$ cat src/rtl/scariv_bru_brtag_ctrl_pkg.sv
// Brtag pool configuration and shared types for the BRU brtag controller slice.
// scariv_conf_pkg holds the pool size, scariv_bru_pkg the tag/pointer types and helpers.
package scariv_conf_pkg;
    localparam int unsigned BRTAG_SIZE = 16;
endpackage

package scariv_bru_pkg;
    import scariv_conf_pkg::*;

    localparam int unsigned BRTAG_W = $clog2(BRTAG_SIZE);

    typedef logic [BRTAG_W-1:0] brtag_t;
    typedef logic [BRTAG_W:0]   brtag_cnt_t;

    // Tag index plus wrap bit; the wrap bit tells full from empty.
    typedef struct packed {
        logic   wrap;
        brtag_t tag;
    } brtag_ptr_t;

    // Number of set bits in mask[k-1:0].
    function automatic brtag_cnt_t prefix_popcnt(input logic [31:0] mask, input int unsigned k);
        brtag_cnt_t cnt;
        cnt = '0;
        for (int unsigned i = 0; i < 32; i++) begin
            if (i < k && mask[i]) begin
                cnt = cnt + brtag_cnt_t'(1);
            end
        end
        return cnt;
    endfunction
endpackage

$ cat src/rtl/scariv_bru_brtag_ctrl_if.sv
// Dispatch/BRU-facing signal bundle of the brtag controller.
// master = dispatch/BRU side, slave = brtag controller.
interface scariv_bru_brtag_ctrl_if
    import scariv_conf_pkg::*;
    import scariv_bru_pkg::*;
#(
    parameter int unsigned ALLOC_W = 2
) ();
    logic                       i_alloc_valid;
    logic [ALLOC_W-1:0]         i_alloc_mask;
    logic                       o_alloc_ready;
    brtag_t [ALLOC_W-1:0]       o_alloc_tag;
    logic                       i_resolve_valid;
    brtag_t                     i_resolve_tag;
    logic                       i_resolve_mispred;
    logic                       i_flush_all;
    logic [BRTAG_SIZE-1:0]      o_live_mask;
    brtag_cnt_t                 o_free_cnt;
    logic [31:0]                o_stat_stall_cnt;
    logic [31:0]                o_stat_squash_cnt;

    modport master (
        output i_alloc_valid, i_alloc_mask,
        output i_resolve_valid, i_resolve_tag, i_resolve_mispred, i_flush_all,
        input  o_alloc_ready, o_alloc_tag, o_live_mask, o_free_cnt,
        input  o_stat_stall_cnt, o_stat_squash_cnt
    );

    modport slave (
        input  i_alloc_valid, i_alloc_mask,
        input  i_resolve_valid, i_resolve_tag, i_resolve_mispred, i_flush_all,
        output o_alloc_ready, o_alloc_tag, o_live_mask, o_free_cnt,
        output o_stat_stall_cnt, o_stat_squash_cnt
    );
endinterface

$ cat src/rtl/scariv_bru_brtag_ctrl_retire_scan.sv
// In-order retire scan: counts the contiguous run of resolved live tags starting at rd_ptr.
module scariv_brtag_retire_scan
    import scariv_conf_pkg::*;
    import scariv_bru_pkg::*;
#(
    parameter int unsigned RETIRE_W = 2
) (
    input  logic [BRTAG_SIZE-1:0] i_resolved,
    input  brtag_t                i_rd_tag,
    input  brtag_cnt_t            i_count,
    output brtag_cnt_t            o_retire_cnt
);
    logic   stop;
    brtag_t idx;

    always_comb begin
        o_retire_cnt = '0;
        stop         = 1'b0;
        idx          = '0;
        for (int unsigned i = 0; i < RETIRE_W; i++) begin
            idx = i_rd_tag + brtag_t'(i);
            if (!stop && (brtag_cnt_t'(i) < i_count) && i_resolved[idx]) begin
                o_retire_cnt = o_retire_cnt + brtag_cnt_t'(1);
            end else begin
                stop = 1'b1;
            end
        end
    end
endmodule

$ cat src/rtl/scariv_bru_brtag_ctrl.sv
// Branch tag pool owner: in-order allocation, out-of-order resolve, in-order retire, mispredict squash.
// Optional statistics counters are built when SCARIV_BRTAG_STATS_EN is defined.
module scariv_bru_brtag_ctrl
    import scariv_conf_pkg::*;
    import scariv_bru_pkg::*;
#(
    parameter int unsigned ALLOC_W  = 2,
    parameter int unsigned RETIRE_W = 2
) (
    input logic                    i_clk,
    input logic                    i_reset_n,
    scariv_bru_brtag_ctrl_if.slave bus
);
    brtag_ptr_t            wr_ptr, rd_ptr, wr_nxt, rd_nxt;
    brtag_cnt_t            count, count_nxt, alloc_n, scan_n, retire_n;
    brtag_cnt_t            res_off_ext, mis_ptr, free_q;
    brtag_t                res_off;
    logic [BRTAG_SIZE-1:0] resolved, resolved_nxt, live_nxt, live_q;
    logic                  res_live, mis_req, mis_apply, alloc_ready, fire;
    brtag_t [ALLOC_W-1:0]  alloc_tag;

    assign count       = brtag_cnt_t'(wr_ptr) - brtag_cnt_t'(rd_ptr);
    assign alloc_n     = prefix_popcnt(32'(bus.i_alloc_mask), ALLOC_W);
    assign mis_req     = bus.i_resolve_valid & bus.i_resolve_mispred;
    assign alloc_ready = ((32'(count) + 32'(alloc_n)) <= BRTAG_SIZE) && !bus.i_flush_all && !mis_req;
    assign fire        = bus.i_alloc_valid & alloc_ready;

    // Age of the resolved tag relative to the oldest live tag.
    assign res_off     = bus.i_resolve_tag - rd_ptr.tag;
    assign res_off_ext = {1'b0, res_off};
    assign res_live    = res_off_ext < count;
    assign mis_apply   = mis_req & res_live & !bus.i_flush_all;
    assign mis_ptr     = brtag_cnt_t'(rd_ptr) + res_off_ext;

    always_comb begin
        alloc_tag = '0;
        for (int unsigned k = 0; k < ALLOC_W; k++) begin
            alloc_tag[k] = wr_ptr.tag + brtag_t'(prefix_popcnt(32'(bus.i_alloc_mask), k));
        end
    end

    scariv_brtag_retire_scan #(
        .RETIRE_W (RETIRE_W)
    ) u_retire_scan (
        .i_resolved   (resolved),
        .i_rd_tag     (rd_ptr.tag),
        .i_count      (count),
        .o_retire_cnt (scan_n)
    );

    // A mispredicted tag that was already resolved must not let retire run past it.
    assign retire_n = (mis_apply && (scan_n > res_off_ext + brtag_cnt_t'(1))) ?
                      res_off_ext + brtag_cnt_t'(1) : scan_n;

    always_comb begin
        brtag_t off;
        rd_nxt       = rd_ptr;
        wr_nxt       = wr_ptr;
        resolved_nxt = resolved;
        off          = '0;
        if (bus.i_flush_all) begin
            rd_nxt       = '0;
            wr_nxt       = '0;
            resolved_nxt = '0;
        end else begin
            rd_nxt = brtag_ptr_t'(brtag_cnt_t'(rd_ptr) + retire_n);
            if (mis_apply) begin
                wr_nxt = brtag_ptr_t'(mis_ptr + brtag_cnt_t'(1));
            end else if (fire) begin
                wr_nxt = brtag_ptr_t'(brtag_cnt_t'(wr_ptr) + alloc_n);
            end
            if (bus.i_resolve_valid && res_live) begin
                resolved_nxt[bus.i_resolve_tag] = 1'b1;
            end
            for (int unsigned i = 0; i < BRTAG_SIZE; i++) begin
                off = brtag_t'(i) - rd_ptr.tag;
                if ({1'b0, off} < retire_n) begin
                    resolved_nxt[i] = 1'b0;
                end
                if (mis_apply && (off > res_off) && ({1'b0, off} < count)) begin
                    resolved_nxt[i] = 1'b0;
                end
                if (fire && ({1'b0, off} >= count) && ({1'b0, off} < count + alloc_n)) begin
                    resolved_nxt[i] = 1'b0;
                end
            end
        end
    end

    always_comb begin
        count_nxt = brtag_cnt_t'(wr_nxt) - brtag_cnt_t'(rd_nxt);
        live_nxt  = '0;
        for (int unsigned i = 0; i < BRTAG_SIZE; i++) begin
            live_nxt[i] = {1'b0, brtag_t'(brtag_t'(i) - rd_nxt.tag)} < count_nxt;
        end
    end

    always_ff @(posedge i_clk or negedge i_reset_n) begin
        if (!i_reset_n) begin
            wr_ptr   <= '0;
            rd_ptr   <= '0;
            resolved <= '0;
            live_q   <= '0;
            free_q   <= brtag_cnt_t'(BRTAG_SIZE);
        end else begin
            wr_ptr   <= wr_nxt;
            rd_ptr   <= rd_nxt;
            resolved <= resolved_nxt;
            live_q   <= live_nxt;
            free_q   <= brtag_cnt_t'(BRTAG_SIZE) - count_nxt;
        end
    end

    assign bus.o_alloc_ready = alloc_ready;
    assign bus.o_alloc_tag   = alloc_tag;
    assign bus.o_live_mask   = live_q;
    assign bus.o_free_cnt    = free_q;

`ifdef SCARIV_BRTAG_STATS_EN
    logic [31:0] stall_cnt, squash_cnt;
    brtag_cnt_t  squash_n;

    assign squash_n = count - res_off_ext - brtag_cnt_t'(1);

    always_ff @(posedge i_clk or negedge i_reset_n) begin
        if (!i_reset_n) begin
            stall_cnt  <= '0;
            squash_cnt <= '0;
        end else begin
            if (bus.i_alloc_valid && !alloc_ready && (stall_cnt != '1)) begin
                stall_cnt <= stall_cnt + 32'd1;
            end
            if (mis_apply) begin
                squash_cnt <= (squash_cnt > ('1 - 32'(squash_n))) ? '1 : squash_cnt + 32'(squash_n);
            end
        end
    end

    assign bus.o_stat_stall_cnt  = stall_cnt;
    assign bus.o_stat_squash_cnt = squash_cnt;
`else
    assign bus.o_stat_stall_cnt  = '0;
    assign bus.o_stat_squash_cnt = '0;
`endif

    resolve_live_a: assert property (@(posedge i_clk) disable iff (!i_reset_n)
        (bus.i_resolve_valid && !bus.i_flush_all) |-> res_live);
endmodule
$ cat src/flat_wrapper.sv
// flat-port wrapper written by rule: the top's interface ports become plain ports
module scariv_bru_brtag_ctrl_flat import scariv_conf_pkg::*; import scariv_bru_pkg::*;
#(
    parameter int unsigned ALLOC_W  = 2,
    parameter int unsigned RETIRE_W = 2
)
  (i_clk, i_reset_n, bus_i_alloc_valid, bus_i_alloc_mask, bus_i_resolve_valid, bus_i_resolve_tag, bus_i_resolve_mispred, bus_i_flush_all, bus_o_alloc_ready, bus_o_alloc_tag, bus_o_live_mask, bus_o_free_cnt, bus_o_stat_stall_cnt, bus_o_stat_squash_cnt);
  scariv_bru_brtag_ctrl_if #(.ALLOC_W(ALLOC_W)) bus_i ();
  input logic i_clk;
  input logic i_reset_n;
  input wire logic [$bits(bus_i.i_alloc_valid)-1:0] bus_i_alloc_valid;
  input wire logic [$bits(bus_i.i_alloc_mask)-1:0] bus_i_alloc_mask;
  input wire logic [$bits(bus_i.i_resolve_valid)-1:0] bus_i_resolve_valid;
  input wire logic [$bits(bus_i.i_resolve_tag)-1:0] bus_i_resolve_tag;
  input wire logic [$bits(bus_i.i_resolve_mispred)-1:0] bus_i_resolve_mispred;
  input wire logic [$bits(bus_i.i_flush_all)-1:0] bus_i_flush_all;
  output wire logic [$bits(bus_i.o_alloc_ready)-1:0] bus_o_alloc_ready;
  output wire logic [$bits(bus_i.o_alloc_tag)-1:0] bus_o_alloc_tag;
  output wire logic [$bits(bus_i.o_live_mask)-1:0] bus_o_live_mask;
  output wire logic [$bits(bus_i.o_free_cnt)-1:0] bus_o_free_cnt;
  output wire logic [$bits(bus_i.o_stat_stall_cnt)-1:0] bus_o_stat_stall_cnt;
  output wire logic [$bits(bus_i.o_stat_squash_cnt)-1:0] bus_o_stat_squash_cnt;
  assign bus_i.i_alloc_valid = bus_i_alloc_valid;
  assign bus_i.i_alloc_mask = bus_i_alloc_mask;
  assign bus_i.i_resolve_valid = bus_i_resolve_valid;
  assign bus_i.i_resolve_tag = bus_i_resolve_tag;
  assign bus_i.i_resolve_mispred = bus_i_resolve_mispred;
  assign bus_i.i_flush_all = bus_i_flush_all;
  assign bus_o_alloc_ready = bus_i.o_alloc_ready;
  assign bus_o_alloc_tag = bus_i.o_alloc_tag;
  assign bus_o_live_mask = bus_i.o_live_mask;
  assign bus_o_free_cnt = bus_i.o_free_cnt;
  assign bus_o_stat_stall_cnt = bus_i.o_stat_stall_cnt;
  assign bus_o_stat_squash_cnt = bus_i.o_stat_squash_cnt;
  scariv_bru_brtag_ctrl #(.ALLOC_W(ALLOC_W), .RETIRE_W(RETIRE_W)) u_core (.i_clk(i_clk), .i_reset_n(i_reset_n), .bus(bus_i));
endmodule
$ cat config.mk
export PLATFORM = ihp-sg13g2
export DESIGN_NAME = scariv_bru_brtag_ctrl_flat
export DESIGN_NICKNAME = d
export VERILOG_FILES = /design/src/rtl/scariv_bru_brtag_ctrl_pkg.sv /design/src/rtl/scariv_bru_brtag_ctrl_if.sv /design/src/rtl/scariv_bru_brtag_ctrl_retire_scan.sv /design/src/rtl/scariv_bru_brtag_ctrl.sv /design/src/flat_wrapper.sv
export SDC_FILE = /design/constraint.sdc
export NUM_CORES = 1
export LEC_CHECK = 0
export BUFFER_PORTS_ARGS = -buffer_cell sg13g2_buf_2
export CAP_MARGIN = 20
export CORE_MARGIN = 17
export CORE_UTILIZATION = 62
export DETAILED_ROUTE_END_ITERATION = 8
export PLACE_DENSITY = 0.92
export SLEW_MARGIN = 0
export SYNTH_ARGS = -nofsm -noshare
export SYNTH_HDL_FRONTEND = slang
export SYNTH_HIERARCHICAL = 1
export SYNTH_SLANG_ARGS = --single-unit
$ cat constraint.sdc
create_clock -name i_clk -period 5.7 [get_ports i_clk]
set_input_delay 1.14 -clock i_clk [delete_from_list [all_inputs] [get_ports i_clk]]
set_output_delay 1.14 -clock i_clk [all_outputs]
set_load 0.01 [all_outputs]
==> results.tsv, run 1 <==
metric	value	unit
outcome	finished, final reports clean	
wl_per_cell	27.0	um
core-area	21300	sq um
cp-endpoint	u_core/bus.o_live_mask[11]	
clockBufferDepth	2	
grt_pass1_wl	53400	um
setup_viol_count_final	0	
synth_top_area_share	16.7	%
leakage	515	nW
clockRootBuffer	buf_8	
initial_core_util	64.7	%
first_iter_violations	910	
grt_max_degree	9	
final_cell_mix	o21ai_1, a21oi_1, nand2_1, nor2_1, buf_1	
finalSetupTns	0	ns
worst_ep_required_time	5.74	ns
cts_tree	done	
cts_setup_buffers	0	
metal4_length	3800	um
ys_seq_elements	47	
dieHeight	183	um
via_per_inst	7.07	
rsz0062_at_grt	no	
internal-power	1.39	mW
port_buffers	41	
crit_family	simple AND/OR/NAND/NOR gates	
clk_pin_slew	0.03	ns
drv_fanout	0	
worstHoldPathType	flip-flop to flip-flop	
overflow	0	
fin_crit_sh	89.3	%
finalHoldViolCount	0	
seq_area_frac_synth	16.7	%
diodes	0	
relSlewSlack	81.9	%
maxSlewViolCount	0	
timing.fmax	196	MHz
critPathLaunchType	flip-flop	
sw_frac_of_total	47.5	%
power_frac_clock	7.5	%
max_stage_delay	0.42	ns
criticalPathCategory	flip-flop to flip-flop	
worst_clock_skew	0.00530	ns
grt_pass1_vias	8176	
place.gp.congestion	0.577	
synth_flop_cell	dfrbpq_1	
worstPathMaxFanout	8	
syn_area	13800	sq um
vias	8974	
die_x	183	um
drive_gt1_share	5.35	%
r2r_setup_slack	0.61	ns
grt_usage	13.4	%
vdd_drop_max	5750	uV
endpoint_kind	flip-flop	
postCtsResizedCells	0	
hpwlAfterDp	28500	um
fin_nets	1283	
cp.depth	26	
switchingPower	1.26	mW
wl	34300	um
crit_slowest_cell	nand4_1	
cp.buffers_inverters	4	
synthCells	1225	
layout_commonest_cell	o21ai_1	
worst-r2r-cell-count	26	
ys_types	42	
postRouteAntennaNets	0	
max_cap_violations	0	
drtPass1Iterations	5	
worst_ep_arrival_time	5.13	ns
power.density	188	nW/um^2
netlist_top_cells_area	dfrbpq_1, o21ai_1, a21oi_1	
clock-sinks	47	
tightest_slew	0.454	ns
synth.largest_area_cell	dfrbpq_1	
timing.rr.end	u_core/bus.o_live_mask[11]	
r2r-start	u_core/rd_ptr[0]	
period_needed	5.09	ns
synth-warning-count	5	
p_comb_share	68.7	%
routed-wl-metal3	15700	um
die_area	33500	sq um
pin_count	106	
p_seq_share	23.8	%
clk_latency	0.17	ns
holdWs	0.320	ns
avgSynthCellArea	11.2	sq um
antenna_found_initial	0	
crit_start	u_core/rd_ptr[0]	
rows	38	
layout-area-overhead-vs-synth	2.25	%
cts_hold_buffers	0	
metal2Wirelength	14700	um
cts-buffers-inserted	9	
tap-cell-count	0	
cts-htree-levels	3	
drc	0	
[state kept, by name, indices dropped and copies added, names as in the netlist]
name                    count
u_core/bus.o_free_cnt       5
u_core/wr_ptr               5
u_core/bus.o_live_mask     16
u_core/resolved            16
u_core/rd_ptr               5
[layout make-up]
cell class | instances | area [sq um]
flip-flops and latches | 47 | 2300
inverters | 41 | 240
repair buffers | 148 | 1150
clock inverters | 1 | 5.44
tie cells | 67 | 486
clock buffers | 9 | 212
fillers | 1131 | 7220
multi-input cells | 957 | 9690
[per-stage QoR]
step	utilization (%)	power (mW)	setup slack, ns	cells	instance area, sq um
2_1_floorplan	-	2.01	1.62	1290	14300
3_3_place_gp	65.1	2.33	1.02	1260	13900
3_5_place_dp	65.1	2.39	0.861	1260	13900
4_1_cts	66.1	2.59	0.849	1270	14100
5_1_grt	66.1	2.83	0.251	1270	14100
6_report	66.1	2.64	0.610	1270	14100
[cell usage after synthesis, types with 2 or more instances]
master    instances
a21o_1           42
a21oi_1         140
a21oi_2           2
a221oi_1         32
a22oi_1          25
and2_1           25
and3_1            3
and4_1            4
buf_1           140
buf_2            19
buf_4            12
buf_8             7
dfrbpq_1         47
inv_1            38
inv_2             2
mux2_1           33
mux4_1            7
nand2_1         118
nand2_2           2
nand2b_1         33
nand2b_2          2
nand3_1          28
nand4_1           3
nor2_1          118
nor2b_1          23
nor2b_2           4
nor3_1           43
nor4_1           25
o21ai_1         144
or2_1            19
or3_1             5
or4_1             2
tielo             2
xnor2_1          59
xor2_1           10
[routing by layer]
metal,up-vias,track usage (%),part of all wire (%)
Metal1,4245,-,-
Metal2,4066,32.1,43
Metal3,646,21.7,46
Metal4,17,1.00,11
Metal5,-,0,0.19
[power by group through the flow]
| stage | Sequential [mW] | Combinational (mW) | Clock [mW] |
|---|---|---|---|
| after floorplan | 0.636 | 1.37 | 0 |
| after global placement | 0.628 | 1.70 | 0 |
| after detailed placement | 0.632 | 1.76 | 0 |
| after CTS | 0.629 | 1.77 | 0.200 |
| after global routing | 0.634 | 1.98 | 0.211 |
| final | 0.629 | 1.82 | 0.197 |
[worst register-to-register path: stages (launching register included)]
cell and delay (ns):
dfrbpq_1 0.29, nor2b_2 0.21, a221oi_1 0.16, o21ai_1 0.17, nand3_1 0.21, nand2_2 0.15
inv_1 0.12, nor4_1 0.25, nand2_1 0.14, a21oi_2 0.19, and2_1 0.18, a21oi_1 0.08
nor2b_1 0.08, a221oi_1 0.29, a21oi_1 0.13, o21ai_1 0.17, nand4_1 0.42, buf_1 0.26
mux2_1 0.22, a21oi_1 0.11, or2_1 0.14, a21oi_2 0.12, xor2_1 0.24, buf_1 0.21
inv_1 0.12, a221oi_1 0.20, nand3_1 0.10
[logic make-up after synthesis]
logic type             after synthesis  synth area share, %
XOR/XNOR                            69                 7.27
multiplexers                        41                 6.43
buffers and inverters              219                 12.8
AO/OA/AOI/OAI                      385                 28.1
AND/OR/NAND/NOR                    462                 28.5
other                                2                0.105
flip-flops                          47                 16.7
[worst min path at each step]
stage                         from                  end  slack (ns)  cells past startpoint
2_1_floorplan   u_core/resolved[5]   u_core/resolved[5]        0.27                      2
5_1_grt         u_core/resolved[9]   u_core/resolved[9]        0.34                      2
3_5_place_dp    u_core/resolved[2]   u_core/resolved[2]        0.31                      2
4_1_cts         u_core/resolved[2]   u_core/resolved[2]        0.32                      2
3_3_place_gp   u_core/resolved[10]  u_core/resolved[10]        0.31                      2
6_report        u_core/resolved[2]   u_core/resolved[2]        0.32                      2
(Power assumes the default switching activity.)
==> inputs of run 2 (changes only) <==
CORE_ASPECT_RATIO = 0.75   (was unset)
CTS_BUF_LIST = sg13g2_buf_4 sg13g2_buf_8 sg13g2_buf_16   (was unset)
SKIP_CTS_REPAIR_TIMING = 1   (was unset)
==> run 2 against run 1 <==
  * Via count rose by 1.1%
  * Combinational power hardly changed
  * Setup slack worse by 0.091 ns
  * Power grew 1.4%
  * Largest cell class unchanged
  * Global-route usage is 0.58 points higher
  * Core utilization fell by 0.40 points
  * Clock-buffer cell count unchanged
  * Sequential cell count is the same
==> results.tsv, run 2 (same netlist as run 1, synthesis figures left out) <==
metric	value	unit
outcome	finished, final reports clean	
dieHeight	163	um
antenna_found_initial	0	
diodes	0	
layout_commonest_cell	o21ai_1	
clockRootBuffer	buf_8	
cts-htree-levels	3	
vdd_drop_max	5690	uV
criticalPathCategory	flip-flop to flip-flop	
r2r_setup_slack	0.52	ns
period_needed	5.18	ns
first_iter_violations	897	
metal2Wirelength	14200	um
worst_ep_arrival_time	5.24	ns
holdWs	0.324	ns
rsz0062_at_grt	no	
timing.fmax	193	MHz
vias	9076	
rows	33	
finalHoldViolCount	0	
crit_slowest_cell	nand4_1	
maxSlewViolCount	0	
final_cell_mix	o21ai_1, a21oi_1, nand2_1, nor2_1, buf_1	
fin_nets	1283	
cts_tree	done	
worst_ep_required_time	5.76	ns
clk_pin_slew	0.03	ns
port_buffers	41	
max_cap_violations	0	
overflow	0	
endpoint_kind	flip-flop	
final-seq-area	2300	sq um
leakage	526	nW
max_stage_delay	0.48	ns
worstHoldPathType	flip-flop to flip-flop	
clockBufferDepth	2	
die_area	33600	sq um
clk_latency	0.18	ns
grt_max_degree	9	
die_x	206	um
total_power	2.68	mW
instances_no_fill	1270	
wl	35900	um
clock-sinks	47	
hpwlAfterDp	29800	um
place.gp.congestion	0.618	
layout-area-overhead-vs-synth	2.25	%
drv_fanout	0	
place_inst	1260	
setup_ws	0.519	ns
via_per_inst	7.15	
worstPathMaxFanout	8	
metal4_length	3370	um
wl_per_cell	28.3	um
cts-buffers-inserted	9	
dpl_worst_slack	0.773	ns
drc	0	
pin_count	106	
drtPass1Iterations	5	
dpl-instance-area	13900	sq um
initial_core_util	64.3	%
critPathLaunchType	flip-flop	
grt_usage	14.0	%
finalSetupTns	0	ns
multiInputGateArea	9690	sq um
drive_gt1_share	5.35	%
core-area	21400	sq um
tap-cell-count	0	
grt_pass1_wl	55600	um
postRouteAntennaNets	0	
setup_viol_count_final	0	
grt_pass1_vias	8494	
routed-wl-metal3	17700	um
relSlewSlack	78.2	%
fin_util	65.7	%
power.density	190	nW/um^2
fin_crit_sh	90.9	%
worst_clock_skew	0.00694	ns
tightest_slew	0.547	ns
fin_area	14100	sq um
fillCellCount	1131	
run 2: cell counts in the layout (fill, tap and decap cells not counted):
Identical to the previous run, type by type.
run 2: path summary, 6_finish.rpt:
kind                                          start                        end  cells after the start
worst min register to register  u_core/resolved[14]        u_core/resolved[14]                      2
worst max-delay path               u_core/wr_ptr[2]  u_core/bus.o_live_mask[6]                     26
min in group asynchronous                 i_reset_n           u_core/wr_ptr[3]                      1
worst min-delay path            u_core/resolved[14]        u_core/resolved[14]                      2
worst max register to register     u_core/wr_ptr[2]  u_core/bus.o_live_mask[6]                     26
max in group asynchronous                 i_reset_n           u_core/wr_ptr[2]                      5
run 2: final cells by class:
class	count	share of cell area (%)
Multi-Input combinational cell	957	68.8
Sequential cell	47	16.3
Timing Repair Buffer	148	8.15
Tie cell	67	3.45
Inverter	41	1.70
Clock buffer	9	1.51
Clock inverter	1	0.0386
run 2: power breakdown:
part           switching, mW  total, mW  internal [mW]
logic                   1.18       1.85          0.674
clock network         0.0857      0.203          0.117
registers             0.0285      0.625          0.596
total                   1.29       2.68           1.39
run 2: layer usage:
layer | up-vias | GRT usage [%] | part of all wire, %
Metal1 | 4238 | - | -
Metal2 | 4137 | 30.4 | 39
Metal3 | 660 | 24.4 | 49
Metal4 | 41 | 0.720 | 9.4
Metal5 | - | 0.856 | 1.9
run 2: worst max-delay path: cells and delay by family, from the launching register on:
family	cells	cell delay (ns)
and+or+nand+nor	8	1.52
xor gates and xnor gates	2	0.47
buffers and inverters	5	0.75
DFF	1	0.26
muxes	1	0.31
AOI/OAI and AO/OA	10	1.73
==> inputs of run 3 (changes only) <==
MAX_ROUTING_LAYER = Metal4   (was unset)
==> run 3 against run 2 <==
  * Cell count did not move
  * Die area did not move
  * Wire length barely moved
  * Sequential power barely moved
  * Cell area did not move
  * Core utilization did not move
  * First-iteration DRC count rose by 2.8%
  * Register-to-register slack barely moved
  * Combinational power barely moved
==> results.tsv, run 3 (same netlist as run 1, synthesis figures left out) <==
metric	value	unit
cts_tree	done	
cts-htree-levels	3	
cts-buffers-inserted	9	
worst_clock_skew	0.00630	ns
clockBufferDepth	2	
die_x	206	um
worstHoldPathType	flip-flop to flip-flop	
relSlewSlack	78.9	%
worstPathMaxFanout	8	
drv_fanout	0	
finalHoldViolCount	0	
drive_gt1_share	5.35	%
hpwlAfterDp	29800	um
vdd_drop_max	5770	uV
rows	33	
maxSlewViolCount	0	
tap-cell-count	0	
leakage	526	nW
postRouteAntennaNets	0	
total_power	2.68	mW
worst_ep_arrival_time	5.24	ns
fin_area	14100	sq um
period_needed	5.18	ns
setup_viol_count_final	0	
rsz0062_at_grt	no	
clockRootBuffer	buf_8	
initial_core_util	64.3	%
port_buffers	41	
worst_ep_required_time	5.76	ns
wl_per_cell	28.3	um
drc	0	
criticalPathCategory	flip-flop to flip-flop	
finalSetupTns	0	ns
critPathLaunchType	flip-flop	
place.gp.congestion	0.778	
via_per_inst	7.13	
grt_pass1_wl	56000	um
vias	9060	
clk_pin_slew	0.03	ns
final_cell_mix	o21ai_1, a21oi_1, nand2_1, nor2_1, buf_1	
dpl-instance-area	13900	sq um
r2r-start	u_core/wr_ptr[2]	
die_area	33600	sq um
fin_crit_sh	90.9	%
endpoint_kind	flip-flop	
fin_nets	1283	
timing.rr.end	u_core/bus.o_live_mask[6]	
worst-r2r-cell-count	26	
power.density	190	nW/um^2
r2r_setup_slack	0.52	ns
overflow	0	
timing.fmax	193	MHz
pin_count	106	
core-area	21400	sq um
wl	35900	um
tightest_slew	0.530	ns
clock-sinks	47	
grt_pass1_vias	8516	
layout_commonest_cell	o21ai_1	
max_stage_delay	0.47	ns
outcome	finished, final reports clean	
hold_path_end	u_core/resolved[14]	
antenna_found_initial	0	
grt_usage	19.5	%
layout-area-overhead-vs-synth	2.25	%
diodes	0	
drtPass1Iterations	5	
first_iter_violations	922	
clk_latency	0.17	ns
dieHeight	163	um
max_cap_violations	0	
hold_path_depth	2	
min-delay-start	u_core/resolved[14]	
crit_slowest_cell	nand4_1	
grt_max_degree	9	
==> run 3: cell counts in the layout (fill, tap and decap cells not counted) <==
Identical to the previous run, type by type.
==> run 3: layout make-up <==
cell class,instances,area (sq um)
sequential,47,2300
multi-input combinational,957,9690
inverter,41,240
fill,1131,7350
timing repair buffer,148,1150
tie,67,486
clock buffer,9,212
clock inverter,1,5.44
==> run 3: worst max-delay path: cells and delay by family, from the launching register on <==
kind	cells	cell delay (ns)
compound gates	10	1.75
xor+xnor	2	0.46
buf+inv	5	0.75
flops	1	0.25
mux	1	0.31
simple gates	8	1.54
==> run 3: routing by layer <==
layer | share of wire (%) | wire (um) | track usage (%)
Metal5 | 0 | 0 | -
Metal4 | 9.5 | 3410 | 0.467
Metal3 | 51 | 18200 | 25.3
Metal2 | 40 | 14400 | 30.9
==> run 3: worst max-delay path by stage <==
stage                                             to        startpoint  cells past startpoint  slack (ns)
final                      u_core/bus.o_live_mask[6]  u_core/wr_ptr[2]                     26        0.52
after floorplan             u_core/bus.o_free_cnt[4]  u_core/rd_ptr[1]                     30        1.62
after global placement    u_core/bus.o_live_mask[11]  u_core/rd_ptr[1]                     24        1.05
after CTS                  u_core/bus.o_live_mask[6]  u_core/rd_ptr[1]                     24        0.73
after detailed placement   u_core/bus.o_live_mask[6]  u_core/rd_ptr[1]                     24        0.77
after global routing      u_core/bus.o_live_mask[11]  u_core/rd_ptr[2]                     24        0.16
==> run 3: stage by stage <==
step | std cells | hold WS, ns | util, % | setup slack (ns)
final | 1270 | 0.323 | 65.7 | 0.518
after global routing | 1270 | 0.337 | 65.7 | 0.157
after CTS | 1270 | 0.318 | 65.7 | 0.730
after detailed placement | 1260 | 0.310 | 64.7 | 0.773
after global placement | 1260 | 0.306 | 64.7 | 1.05
after floorplan | 1290 | 0.271 | - | 1.62
==> run 3: report_power, final <==
part	total (mW)	switching, mW	internal (mW)
Sequential	0.624	0.0278	0.596
Clock	0.202	0.0848	0.117
Combinational	1.86	1.18	0.674
Total	2.68	1.30	1.39
